$ cat src/rtl/apb_gpio_bank.sv
// APB GPIO bank: one register bank of the SPI GPIO expander.
// Holds output data/direction, synchronises input pins, detects per-pin
// edges into a sticky status register and raises a level interrupt.
module apb_gpio_bank #(
   parameter int DATA_WIDTH  = 8,
   parameter int ADDR_WIDTH  = 3,
   parameter int WAIT_STATES = 1
) (
   input  logic                  pclk,
   input  logic                  reset,
   input  logic                  psel,
   input  logic                  penable,
   input  logic                  pwrite,
   input  logic [ADDR_WIDTH-1:0] paddr,
   input  logic [DATA_WIDTH-1:0] pwdata,
   output logic [DATA_WIDTH-1:0] prdata,
   output logic                  pready,
   input  logic [DATA_WIDTH-1:0] gpio_in,
   output logic [DATA_WIDTH-1:0] gpio_out,
   output logic [DATA_WIDTH-1:0] gpio_oe,
   output logic                  irq
);

   typedef enum logic [1:0] {IDLE, WAIT, DONE} state_t;

   localparam logic [ADDR_WIDTH-1:0] A_DATA_OUT   = ADDR_WIDTH'(0);
   localparam logic [ADDR_WIDTH-1:0] A_DIR        = ADDR_WIDTH'(1);
   localparam logic [ADDR_WIDTH-1:0] A_DATA_IN    = ADDR_WIDTH'(2);
   localparam logic [ADDR_WIDTH-1:0] A_IRQ_EN     = ADDR_WIDTH'(3);
   localparam logic [ADDR_WIDTH-1:0] A_IRQ_STATUS = ADDR_WIDTH'(4);
   localparam logic [ADDR_WIDTH-1:0] A_IRQ_EDGE   = ADDR_WIDTH'(5);
   localparam logic [ADDR_WIDTH-1:0] A_OUT_SET    = ADDR_WIDTH'(6);
   localparam logic [ADDR_WIDTH-1:0] A_OUT_CLR    = ADDR_WIDTH'(7);

   // Last wait-state count value; unused when WAIT_STATES is zero.
   localparam int              CNT_LAST_I = (WAIT_STATES > 0) ? WAIT_STATES - 1 : 0;
   localparam logic [3:0]      CNT_LAST   = 4'(CNT_LAST_I);

   state_t                  state_reg, state_next;
   logic [3:0]              cnt_reg, cnt_next;
   logic [ADDR_WIDTH-1:0]   addr_reg, addr_next;
   logic                    write_reg, write_next;
   logic [DATA_WIDTH-1:0]   wdata_reg, wdata_next;

   logic [DATA_WIDTH-1:0]   data_out_reg, data_out_next;
   logic [DATA_WIDTH-1:0]   dir_reg, dir_next;
   logic [DATA_WIDTH-1:0]   irq_en_reg, irq_en_next;
   logic [DATA_WIDTH-1:0]   irq_status_reg, irq_status_next;
   logic [DATA_WIDTH-1:0]   irq_edge_reg, irq_edge_next;
   logic [DATA_WIDTH-1:0]   w1c_mask;

   logic [DATA_WIDTH-1:0]   sync1_reg, sync2_reg, prev_reg;
   logic [DATA_WIDTH-1:0]   event_vec;
   logic [DATA_WIDTH-1:0]   rd_data;
   logic [DATA_WIDTH-1:0]   prdata_reg;
   logic                    pready_reg;
   logic                    irq_reg;

   // Per-pin edge event, polarity chosen by the matching IRQ_EDGE bit.
   for (genvar gi = 0; gi < DATA_WIDTH; gi++) begin : g_edge
      assign event_vec[gi] = irq_edge_reg[gi] ? (sync2_reg[gi] & ~prev_reg[gi])
                                              : (~sync2_reg[gi] & prev_reg[gi]);
   end

   // Transfer FSM next state; the request is latched on entry from IDLE.
   always_comb begin
      state_next = state_reg;
      cnt_next   = cnt_reg;
      addr_next  = addr_reg;
      write_next = write_reg;
      wdata_next = wdata_reg;
      case (state_reg)
         IDLE: begin
            if (psel && penable) begin
               addr_next  = paddr;
               write_next = pwrite;
               wdata_next = pwdata;
               cnt_next   = 4'd0;
               state_next = (WAIT_STATES == 0) ? DONE : WAIT;
            end
         end
         WAIT: begin
            if (!psel) begin
               state_next = IDLE;
            end else if (cnt_reg == CNT_LAST) begin
               state_next = DONE;
            end else begin
               cnt_next = cnt_reg + 4'd1;
            end
         end
         DONE:    state_next = IDLE;
         default: state_next = IDLE;
      endcase
   end

   // Read mux on the address that will be current in DONE.
   always_comb begin
      rd_data = '0;
      case (addr_next)
         A_DATA_OUT:   rd_data = data_out_reg;
         A_DIR:        rd_data = dir_reg;
         A_DATA_IN:    rd_data = sync2_reg;
         A_IRQ_EN:     rd_data = irq_en_reg;
         A_IRQ_STATUS: rd_data = irq_status_reg;
         A_IRQ_EDGE:   rd_data = irq_edge_reg;
         default:      rd_data = '0;
      endcase
   end

   // Register writes commit at the edge ending DONE; hardware set beats W1C.
   always_comb begin
      data_out_next = data_out_reg;
      dir_next      = dir_reg;
      irq_en_next   = irq_en_reg;
      irq_edge_next = irq_edge_reg;
      w1c_mask      = '0;
      if (state_reg == DONE && write_reg) begin
         case (addr_reg)
            A_DATA_OUT:   data_out_next = wdata_reg;
            A_DIR:        dir_next      = wdata_reg;
            A_IRQ_EN:     irq_en_next   = wdata_reg;
            A_IRQ_STATUS: w1c_mask      = wdata_reg;
            A_IRQ_EDGE:   irq_edge_next = wdata_reg;
            A_OUT_SET:    data_out_next = data_out_reg | wdata_reg;
            A_OUT_CLR:    data_out_next = data_out_reg & ~wdata_reg;
            default:      data_out_next = data_out_reg;
         endcase
      end
      irq_status_next = (irq_status_reg & ~w1c_mask) | event_vec;
   end

   // FSM, request latch and registered bus outputs.
   always_ff @(posedge pclk) begin
      if (reset) begin
         state_reg  <= IDLE;
         cnt_reg    <= 4'd0;
         addr_reg   <= '0;
         write_reg  <= 1'b0;
         wdata_reg  <= '0;
         pready_reg <= 1'b0;
         prdata_reg <= '0;
      end else begin
         state_reg  <= state_next;
         cnt_reg    <= cnt_next;
         addr_reg   <= addr_next;
         write_reg  <= write_next;
         wdata_reg  <= wdata_next;
         pready_reg <= (state_next == DONE);
         prdata_reg <= (state_next == DONE) ? rd_data : '0;
      end
   end

   // Control/status registers and the registered interrupt line.
   always_ff @(posedge pclk) begin
      if (reset) begin
         data_out_reg   <= '0;
         dir_reg        <= '0;
         irq_en_reg     <= '0;
         irq_status_reg <= '0;
         irq_edge_reg   <= '0;
         irq_reg        <= 1'b0;
      end else begin
         data_out_reg   <= data_out_next;
         dir_reg        <= dir_next;
         irq_en_reg     <= irq_en_next;
         irq_status_reg <= irq_status_next;
         irq_edge_reg   <= irq_edge_next;
         irq_reg        <= |(irq_status_reg & irq_en_reg);
      end
   end

   // Two-flop input synchroniser plus a previous-value flop for edges.
   always_ff @(posedge pclk) begin
      if (reset) begin
         sync1_reg <= '0;
         sync2_reg <= '0;
         prev_reg  <= '0;
      end else begin
         sync1_reg <= gpio_in;
         sync2_reg <= sync1_reg;
         prev_reg  <= sync2_reg;
      end
   end

   assign prdata   = prdata_reg;
   assign pready   = pready_reg;
   assign gpio_out = data_out_reg;
   assign gpio_oe  = dir_reg;
   assign irq      = irq_reg;

endmodule

$ cat config.mk
export PLATFORM = ihp-sg13g2
export DESIGN_NAME = apb_gpio_bank
export DESIGN_NICKNAME = d
export VERILOG_FILES = /design/src/rtl/apb_gpio_bank.sv
export SDC_FILE = /design/constraint.sdc
export NUM_CORES = 1
export LEC_CHECK = 0
export BUFFER_PORTS_ARGS = -buffer_cell sg13g2_buf_2
export CAP_MARGIN = 25
export CORE_MARGIN = 35
export CORE_UTILIZATION = 55
export CTS_CLUSTER_DIAMETER = 50
export CTS_CLUSTER_SIZE = 7
export DETAILED_ROUTE_END_ITERATION = 8
export HOLD_SLACK_MARGIN = 0.06
export PLACE_DENSITY = 0.78
export RECOVER_POWER = 100
export SLEW_MARGIN = 30
export SYNTH_ARGS = -nofsm -noshare
export SYNTH_HDL_FRONTEND = slang
export SYNTH_SLANG_ARGS = --single-unit
$ cat constraint.sdc
create_clock -name pclk -period 3.65 [get_ports pclk]
set_input_delay 0.5475 -clock pclk [delete_from_list [all_inputs] [get_ports pclk]]
set_output_delay 0.5475 -clock pclk [all_outputs]
set_load 0.005 [all_outputs]
* Yosys cells after proc, flatten, opt, wreduce, memory -nomap -nowiden
Index checks and enable logic that the tools add are counted.
Storage, ports and cells: flip-flop bits (word level) 92, input bits 24, word-level logic and storage cells 112
Cells by class: $add $sub $neg 1, equal/unequal tests 17, multiplexer cells 22, bitwise logic cells 40, reduce and logical (&&, ||, !) cells 16
Operators by type and width (count):
- $pmux W8 S6 | 1
- $and A8 B8 Y8 | 3
- $pmux W8 S3 | 1
- $eq A3 B3 Y1 const B | 6
- $not A1 Y1 | 17
- $and A1 B1 Y1 | 16
- $mux W8 | 2
- $not A8 Y8 | 2
- $or A8 B8 Y8 | 2
- $mux W4 | 3
- $reduce_and A2 Y1 | 5
- $eq A3 B2 Y1 const B | 3
- $mux W1 | 8
- $pmux W4 S2 | 1
- $reduce_or A8 Y1 | 1
- $eq A3 B1 Y1 const B | 2
- $logic_not A3 Y1 | 2
- $mux W2 | 3
- $mux W3 | 2
- $ne A2 B2 Y1 const B | 3
- $add A4 B1 Y4 const B | 1
- $eq A2 B2 Y1 const B | 2
- $logic_not A4 Y1 | 1
- $pmux W2 S2 | 1
- other kinds (7) | 8

* Depth between registers and ports, before layout
Gate-level depths: netlist of run 1.
word-level depth 7, mapped depth 9, depth with buffers taken out 6

* Least setup slack after synthesis of run 1
OpenSTA, ideal clock, no wires.
kind input port to flip-flop, start point input psel, end point register prdata_reg[0] (netlist: prdata[0]), library setup time 0.130 ns, arrival 1.388 ns, required time 3.520 ns, setup slack 2.132 ns, stages 8, path through nor2b_2 buf_4 and2_2 mux2_1 buf_8 mux2_1 nand3_1 a21oi_1
Between the ends: longest elaborated chain between the ends 6, elaborated cells on any way between the ends 16
RTL lines:
- from (decl) | RTL line 11 | input logic psel,
- branches (longest 6 deep; another with $pmux W8 S6)
- to (signal assigned) | RTL line 149 | prdata_reg <= (state_next == DONE) ? rd_data : '0;
- to (decl) | RTL line 55 | logic [DATA_WIDTH-1:0] prdata_reg;
Parallel ways; which one is timed is not known. A chain may end at the register's enable or synchronous reset.

* Final worst setup path of run 1
start point input psel, end point register prdata_reg[4] (netlist: prdata[4])
The elaborated chain is that of the path after synthesis.

==> metrics, run 1 <==
Cell Rows 31; post-detail-place hpwl 13.4 mm; status finished, violations left; Mapped Area slightly above 8000 um2; Critical path destination prdata[4]; Worst Path Arrival approximately 2.1 ns; Yosys cell types 32; fin. max-slew vios 0; # hold bufs at CTS 0; postcts setup bufs 0; #FFs+latches synth slightly above 90; Final Hold Vio Count 0; Clk pin slew, worst setup/hold paths roughly 0.040 ns; mean area per synthesized cell 17.0 um2; # H-tree levels 4; Final Total Pwr ~2.1 mW; Clk Latency, worst-skew pair 0.34 ns; crit path max fanout 8; max-fanout violation count 1; Hold Slack ~0.26 ns; cell taking the most area after synthesis dfrbpq_1; Seq/Total Area, Yosys roughly 55%; Ys Warns 1; Post-CTS Resized 0; diode count 0; crit path launch psel; crit path time final approximately 1.9 ns; fraction of layout cells with a size suffix above 1 under 10%; area of the multi-input gates around 3200 um2; Setup CP Type in -> reg; Core ar. 14200 um2; CTS tree built; Layout Skew about 0.0074 ns; TNS Setup 0 ns; VDD IR max around 4.7 mV; cell count after synthesis approximately 480; Pwr Density between 200 and 250 nW/um2; DR vias around 3700; ys flop type dfrbpq_1; Max-Slew Margin vs Limit approximately 70%; setup violators final 0; Area Growth Syn to Fin 15.2%; worst endpoint required time a little under 4 ns; die area ~37000 um2; worst min path class reg -> reg; Root Driver buf_4; register area ~4500 um2; Tapcells 0; fin crit share between 50 and 60%; failing checks max-fanout violations; number of iterations in the first detailed-routing pass 4; CP startpoint kind primary input; most frequent cells in the layout dfrbpq_1 (91), tiehi (91), nand2_1 (81); Initial Util about 57%; post-DR wirelength/cell 26.7 um; drt total wl 16.8 mm; total track usage ~6%; largest net degree at the start of global routing 17; gpl congestion 0.528; final core occ 65.9%; RSZ-0062 raised after global routing no; f_max roughly 530 MHz; CP endpoint kind flop; Clock Sink Count 91; R2R setup slack ~1.9 ns; reg2reg path depth 7; number of remaining DRC errors 0; LEAKAGE about 340 nW; nets@finish 650; CTS buffer count 17; total grt overflow 0; post-route ant nets 0; Final Cell Area between 9000 and 10000 um2; chip height around 190 um; DR vias/cell 5.91; DR iter-0 viols between 200 and 300; reg-to-reg startpoint state_reg[1]; synth top area cells dfrbpq_1 (55%), nand2_1 (7.1%), a21oi_1 (6.8%), a22oi_1 (5.3%), nor2b_1 (3.9%); vias in the first global route 3604; top cell type's share of synthesized area between 50 and 60%; Slew @ Worst Pin about 0.75 ns; Port Buffer Count 49; die width 192 um; antenna violations before repair 0; placed standard-cell area 9050 um2; Max Cap Violations 0; Fillers ~740; top-level port count 50; first-pass GRT wire length ~25 mm; Max clock buf depth 2; RR Endpoint prdata[4]
-- per-layer routing --
| metal | track usage [%] | wire length [um] | share of wire, % |
|---|---|---|---|
| Metal5 | 0 | 13 | 0.077 |
| Metal4 | 0.238 | 917 | 5.5 |
| Metal3 | 9.87 | 7410 | 44 |
| Metal2 | 15.2 | 8460 | 50 |
-- report_power, final --
group,internal [mW],switching (mW),total (mW)
Combinational,0.0343,0.0557,0.0901
Sequential,1.37,0.0144,1.38
Clock,0.335,0.252,0.587
Total,1.74,0.322,2.06
-- per-stage QoR --
| stage | instances | setup slack [ns] |
|---|---|---|
| 2_1_floorplan | 568 | 2.13 |
| 4_1_cts | 629 | 2.03 |
| 5_1_grt | 629 | 1.71 |
| 3_5_place_dp | 607 | 1.68 |
| 3_3_place_gp | 607 | 1.74 |
| 6_report | 629 | 1.76 |
-- cell families (layout without fill, tap and decap cells) --
kind of cell | after synthesis | after routing | share of synthesized area (%)
XOR/XNOR | 3 | 3 | 0.535
buffers and inverters | 45 | 106 | 5.37
AO/OA/AOI/OAI | 130 | 130 | 16.2
AND/OR/NAND/NOR | 195 | 195 | 20.1
multiplexers | 13 | 13 | 2.90
other | 1 | 91 | 0.0891
flip-flops | 91 | 91 | 54.8
-- cells in the mapped netlist (2+ instances only) --
master / n
nand2b_1: 11
dfrbpq_1: 91
a21oi_1: 61
o21ai_1: 15
inv_1: 6
a21oi_2: 2
a21o_1: 4
buf_2: 10
and3_1: 3
and2_1: 11
nor3_2: 3
nor2b_1: 35
buf_4: 3
nand4_1: 3
buf_8: 5
nor3_1: 5
nand2_1: 80
nor2b_2: 2
nand3_1: 4
a221oi_1: 8
mux2_1: 13
nand3b_1: 4
xnor2_1: 2
nor2_1: 30
a22oi_1: 40
buf_1: 21
-- critical path: stages --
cell and delay, ns:
buf_2 0.05, nor2b_1 0.21, buf_1 0.16, and2_1 0.20
buf_1 0.19, a21oi_1 0.26, o21ai_1 0.36, a21oi_1 0.11
-- how the worst min path moves through the flow --
stage	start	to	slack, ns	cells after the start
6_report	sync1_reg[6]	sync2_reg[6]	0.26	1
3_5_place_dp	sync1_reg[6]	sync2_reg[6]	0.25	1
4_1_cts	sync1_reg[0]	sync2_reg[0]	0.26	1
2_1_floorplan	sync1_reg[0]	sync2_reg[0]	0.25	1
3_3_place_gp	sync1_reg[0]	sync2_reg[0]	0.25	1
5_1_grt	sync1_reg[0]	sync2_reg[0]	0.27	1
-- final cells by class --
class / instances / area share (%)
repair buffers: 78 / 6.46
tie cells: 91 / 7.04
clock inverters: 5 / 0.290
inverters: 6 / 0.348
multi-input cells: 341 / 34.2
clock buffers: 17 / 4.18
flip-flops and latches: 91 / 47.5
Note: power is estimated with default switching activity, not from simulation.
==> run 2, diff against run 1 <==
- CORE_UTILIZATION: 55 -> 53
- clock period: 3.65 -> 1.7 ns (I/O delays scaled with it)
==> run 2 against run 1 <==
Net effect:
- the flow still finishes with violations (max-fanout violations)
- core utilization shrank 1.9 points
- combinational power up 140%
- sequential cell count is the same
- die area grew 2.4%
- worst hold slack lost 0.18 ns
- clock-buffer cell count did not move
- critical endpoint is now prdata[7]
- largest cell class unchanged
- highest routed layer unchanged
==> metrics, run 2 (synthesized netlist as in run 1, its figures left out) <==
max-fanout violation count 1 (unchanged); most frequent cells in the layout dfrbpq_1 (91), tiehi (91), nand2_1 (80); total grt overflow 0 (unchanged); Max-Slew Margin vs Limit 84.4% (+14 points); Slew @ Worst Pin 0.392 ns (-0.362 ns); Hold Crit Depth 3 (+2); # H-tree levels 4 (unchanged); worst endpoint required time 1.91 ns (-1.95 ns); CTS buffer count 17 (unchanged); DR WL Metal3 7.20 mm (-2.7%); worst min path class in -> reg; Max clock buf depth 2 (unchanged); die width 194 um (+1.2%); DR vias/cell 6.02 (+1.9%); VDD IR max 7.14 mV (+51%); reg2reg path depth 7 (unchanged); gpl congestion 0.503 (-4.7%); final core occ 64.1% (-1.9 points); Detail Route Metal4 WL 1.03 mm (+12%); Layout Skew 0.00367 ns (-0.00373 ns); Setup CP Type reg -> reg; CP endpoint kind flop; Max Cap Violations 0 (unchanged); diode count 0 (unchanged); CP startpoint kind flop; number of remaining DRC errors 0 (unchanged); placed cells 613 (+0.99%); postcts setup bufs 0 (unchanged); GR Util Metal2 15.6% (+0.44 points); vias in the first global route 3724 (+3.3%); setup violators final 0 (unchanged); failing checks max-fanout violations; DR vias 3877 (+4.3%); post-route ant nets 0 (unchanged); status finished, violations left; Metal2 wire length 8.77 mm (+3.6%); LEAKAGE 380 nW (+12%); Root Driver buf_4; die area 37600 um2 (+2.4%); top-level port count 50 (unchanged); CTS tree built; RSZ-0062 raised after global routing no; Area Growth Syn to Fin 17.9%; largest net degree at the start of global routing 17 (unchanged); Worst Path Arrival 1.68 ns (-0.42 ns); Initial Util 54.4% (-2.9 points); Pwr Density 463 nW/um2 (+110%); first-pass GRT wire length 25.7 mm (+0.68%); DR iter-0 viols 248 (-4.2%); Clk Latency, worst-skew pair 0.34 ns (about the same); Tapcells 0 (unchanged); fin. max-slew vios 0 (unchanged); Post-Layout Cell Count 644 (+2.4%); drt total wl 17.0 mm (+1.2%); Clk pin slew, worst setup/hold paths 0.04 ns (about the same); crit path time final ~1.5 ns; fin crit share between 80 and 90%; f_max around 700 MHz; number of iterations in the first detailed-routing pass 4 (unchanged); TNS Setup 0 ns (unchanged); reg-to-reg startpoint state_reg[1]; Port Buffer Count 49 (unchanged); Metal3 Usage GRT 9.34% (-0.53 points); crit path max fanout 8 (unchanged); Clock Sink Count 91 (unchanged); fraction of layout cells with a size suffix above 1 7.14% (+0.62 points); post-DR wirelength/cell 26.4 um (-1.1%); Final Hold Vio Count 0 (unchanged); worst hold start pwdata[1]; Cell Rows 32 (+3.2%); Core ar. 15000 um2 (+5.3%); Post-CTS Resized 0 (unchanged); grt Metal4 use 0.295% (+0.057 points); WHS Endpoint wdata_reg[1]; chip height 194 um (+1.2%); total track usage 6.14% (-0.040 points); post-detail-place hpwl 13.5 mm (+0.90%); RR Endpoint prdata[7]; GRT busiest layer Metal2; antenna violations before repair 0 (unchanged); nets@finish 665 (+2.3%); R2R setup slack 0.24 ns (-1.62 ns)
## run 2: cell count changes in the layout (fill, tap and decap cells not counted)
cell	change
dlygate4sd3_1	+9
buf_1	+6
nor3_1	-2
nor3_2	+2
a21oi_1	-1
a21oi_2	+1
and2_1	-1
and2_2	+1
nand2_1	-1
nand2_2	+1
## run 2: stage by stage
stage / area (um2) / setup WS, ns / power (mW) / hold slack, ns
2_1_floorplan: 8800 / 0.474 / 3.15 / 0.246
3_3_place_gp: 9090 / 0.256 / 3.19 / 0.249
3_5_place_dp: 9090 / 0.203 / 3.20 / 0.249
4_1_cts: 9640 / 0.322 / 4.46 / 0.0738
5_1_grt: 9600 / 0.113 / 4.56 / 0.0628
6_report: 9600 / 0.237 / 4.44 / 0.0836
## run 2: repair_timing
item / in CTS / in global routing
hold endpoints to repair: 8 / 1
hold buffers: 8 / 1
setup endpoints to repair: 0 / 0
## run 2: worst max-delay path by stage
stage	from	to	slack, ns
finish	state_reg[1]	prdata[7]	0.24
detailed placement	psel	prdata[7]	0.20
global placement	penable	prdata[7]	0.26
floorplan	psel	prdata[0]	0.47
CTS	state_reg[0]	prdata[7]	0.32
global route	state_reg[1]	prdata[7]	0.11
## run 2: cell type report
class                           instances  area (um2)
Clock inverter                          5        27.2
Tie cell                               91         660
Multi-Input combinational cell        341        3230
Fill cell                             755        5380
Inverter                                6        32.7
Sequential cell                        91        4460
Timing Repair Buffer                   93         797
Clock buffer                           17         392
## run 2: layer usage
layer	share of wire (%)	vias up
Metal5	0.047	-
Metal4	6.1	2
Metal3	42	173
Metal2	52	1744
Metal1	-	1958
## run 2: critical path, stage by stage, from the launching register on
cell	delay, ns
dfrbpq_1	0.19
nor2b_1	0.18
and2_2	0.17
mux2_1	0.13
buf_1	0.22
mux2_1	0.21
a22oi_1	0.13
a21oi_1	0.09
## run 2: power breakdown
group	switching, mW	internal (mW)
Combinational	0.126	0.0871
Sequential	0.0289	2.94
Clock	0.539	0.719
==> run 3, diff against run 2 <==
- CORE_UTILIZATION: 53 -> 55
- clock period: 1.7 -> 1.73 ns (I/O delays scaled with it)
==> run 3 against run 2 <==
Net effect:
- the run still ends with max-fanout violations unresolved
- setup slack got worse by 0.030 ns
- cell count fell by 0.78%
- first-iteration DRC count rose by 30%
- sequential cell count did not move
- routed wire length rose by 1.0%
- sequential share of layout area rose by 0.23 points
- clock power barely moved
- combinational power fell by 3%
- worst hold slack improved by 0.011 ns
- power fell by 1.8%
- fmax fell by 4.0%
==> metrics, run 3 (synthesized netlist as in run 1, its figures left out) <==
status finished, violations left; failing checks max-fanout violations; final core occ 67.1% (+3.0 points); crit path max fanout 8 (unchanged); Clock Sink Count 91 (unchanged); TNS Setup 0 ns (unchanged); max-fanout violation count 1 (unchanged); die area 36700 um2 (-2.3%); largest net degree at the start of global routing 17 (unchanged); nets@finish 660 (-0.75%); postcts setup bufs 0 (unchanged); Final Total Pwr 4.36 mW (-1.8%); f_max 656 MHz (-4.0%); fin. max-slew vios 0 (unchanged); CP endpoint kind flop; Clk Latency, worst-skew pair 0.33 ns (about the same); CP startpoint kind flop; first-pass GRT wire length 26.3 mm (+2.6%); crit path time final 1.52 ns (+0.0602 ns); Layout Skew 0.00694 ns (+0.00327 ns); LEAKAGE 329 nW (-13%); crit-path cells nor2b_2, and2_2, buf_1, a21oi_1, o21ai_1, a21oi_1; top-level port count 50 (unchanged); post-detail-place hpwl 13.5 mm (+0.17%); Detail Route Metal4 WL 1.00 mm (-2.6%); cell family with most CP delay compound AO/OA/AOI/OAI gates; Worst Path Arrival 1.72 ns (+0.04 ns); post-DR wirelength/cell 26.9 um (+1.8%); # H-tree levels 4 (unchanged); worst endpoint required time 1.93 ns (+0.02 ns); Area Growth Syn to Fin 17.3%; crit-path max cell delay 0.33 ns (+0.11 ns); Hold Slack 0.0943 ns (+0.0107 ns); placed standard-cell area 9060 um2 (-0.40%); Max-Slew Margin vs Limit 84.4% (+0.086 points); DR WL Metal3 7.51 mm (+4.3%); CTS tree built; Pwr Density 457 nW/um2 (-1.3%); post-route ant nets 0 (unchanged); VDD IR max 11.1 mV (+56%); Setup CP Type reg -> reg; DR iter-0 viols 323 (+30%); Core ar. 14200 um2 (-5.0%); drt total wl 17.2 mm (+1.0%); number of remaining DRC errors 0 (unchanged); setup violators final 0 (unchanged); Final Hold Vio Count 0 (unchanged); vias in the first global route 3778 (+1.5%); Clk pin slew, worst setup/hold paths 0.04 ns (about the same); Critical Path Most Common Cell a21oi_1; Initial Util 57.2% (+2.9 points); chip height 192 um (-1.2%); Slew @ Worst Pin 0.390 ns (-0.00216 ns); Root Driver buf_4; fin crit share 88.1% (+2.0 points); fraction of layout cells with a size suffix above 1 7.04% (-0.10 points); gpl congestion 0.508 (+0.89%); Buf/Inv on CP 1 (unchanged); Port Buffer Count 49 (unchanged); Max clock buf depth 2 (unchanged); worst min path class in -> reg; Metal2 wire length 8.65 mm (-1.3%); Final Cell Area 9550 um2 (-0.49%); Slowest cell on crit path o21ai_1; diode count 0 (unchanged); Cell Rows 31 (-3.1%); total track usage 6.35% (+0.21 points); Tapcells 0 (unchanged); number of iterations in the first detailed-routing pass 5 (+1); RSZ-0062 raised after global routing no; DR vias/cell 6.01 (-0.21%); antenna violations before repair 0 (unchanged); Max Cap Violations 0 (unchanged); CTS buffer count 17 (unchanged); most frequent cells in the layout dfrbpq_1 (91), tiehi (91), nand2_1 (81); die width 192 um (-1.2%); total grt overflow 0 (unchanged); DR vias 3839 (-0.98%)
[run 3: changes by cell type in the layout (fill, tap and decap cells not counted), sizes merged]
cell,change
buf,-5
[run 3: final cells by class]
type                    instances  area (um2)
fillers                       733        4680
clock buffers                  17         392
tie cells                      91         660
flip-flops and latches         91        4460
multi-input cells             341        3220
clock inverters                 5        27.2
repair buffers                 88         762
inverters                       6        32.7
[run 3: what timing repair did]
| action | in CTS | in global routing |
|---|---|---|
| setup endpoints to repair | 0 | 0 |
| hold endpoints to repair | 3 | 6 |
| resized for setup | 0 | 0 |
| hold buffers | 3 | 6 |
[run 3: worst register-to-register path, delay by kind of cell, from the launching register on]
| family | cells | stage delay [ns] |
|---|---|---|
| buffers and inverters | 1 | 0.17 |
| AO/OA/AOI/OAI | 3 | 0.68 |
| flip-flops | 1 | 0.23 |
| AND/OR/NAND/NOR | 2 | 0.31 |
[run 3: path summary, 6_finish.rpt]
check | start | to | slack, ns | depth (start not counted)
max | state_reg[0] | prdata[7] | 0.21 | 6
min reg2reg | sync1_reg[2] | sync2_reg[2] | 0.26 | 1
max reg2reg | state_reg[0] | prdata[7] | 0.21 | 6
min | pwdata[5] | wdata_reg[5] | 0.09 | 3
[run 3: stage by stage]
| step | std cells | worst slack, ns |
|---|---|---|
| floorplan | 568 | 0.500 |
| global placement | 608 | 0.302 |
| detailed placement | 608 | 0.238 |
| CTS | 633 | 0.352 |
| global route | 639 | 0.123 |
| finish | 639 | 0.206 |
[run 3: power breakdown]
group	total (mW)	switching [mW]	internal, mW
registers	2.92	0.0301	2.89
logic	0.206	0.122	0.0844
clock network	1.23	0.528	0.706
[run 3: routing by layer]
| layer | part of all wire, % | global-route usage, % | vias to the layer above |
|---|---|---|---|
| Metal5 | 0.070 | 0 | - |
| Metal3 | 44 | 10.1 | 171 |
| Metal4 | 5.8 | 0.190 | 4 |
| Metal1 | - | - | 1951 |
| Metal2 | 50 | 15.7 | 1713 |
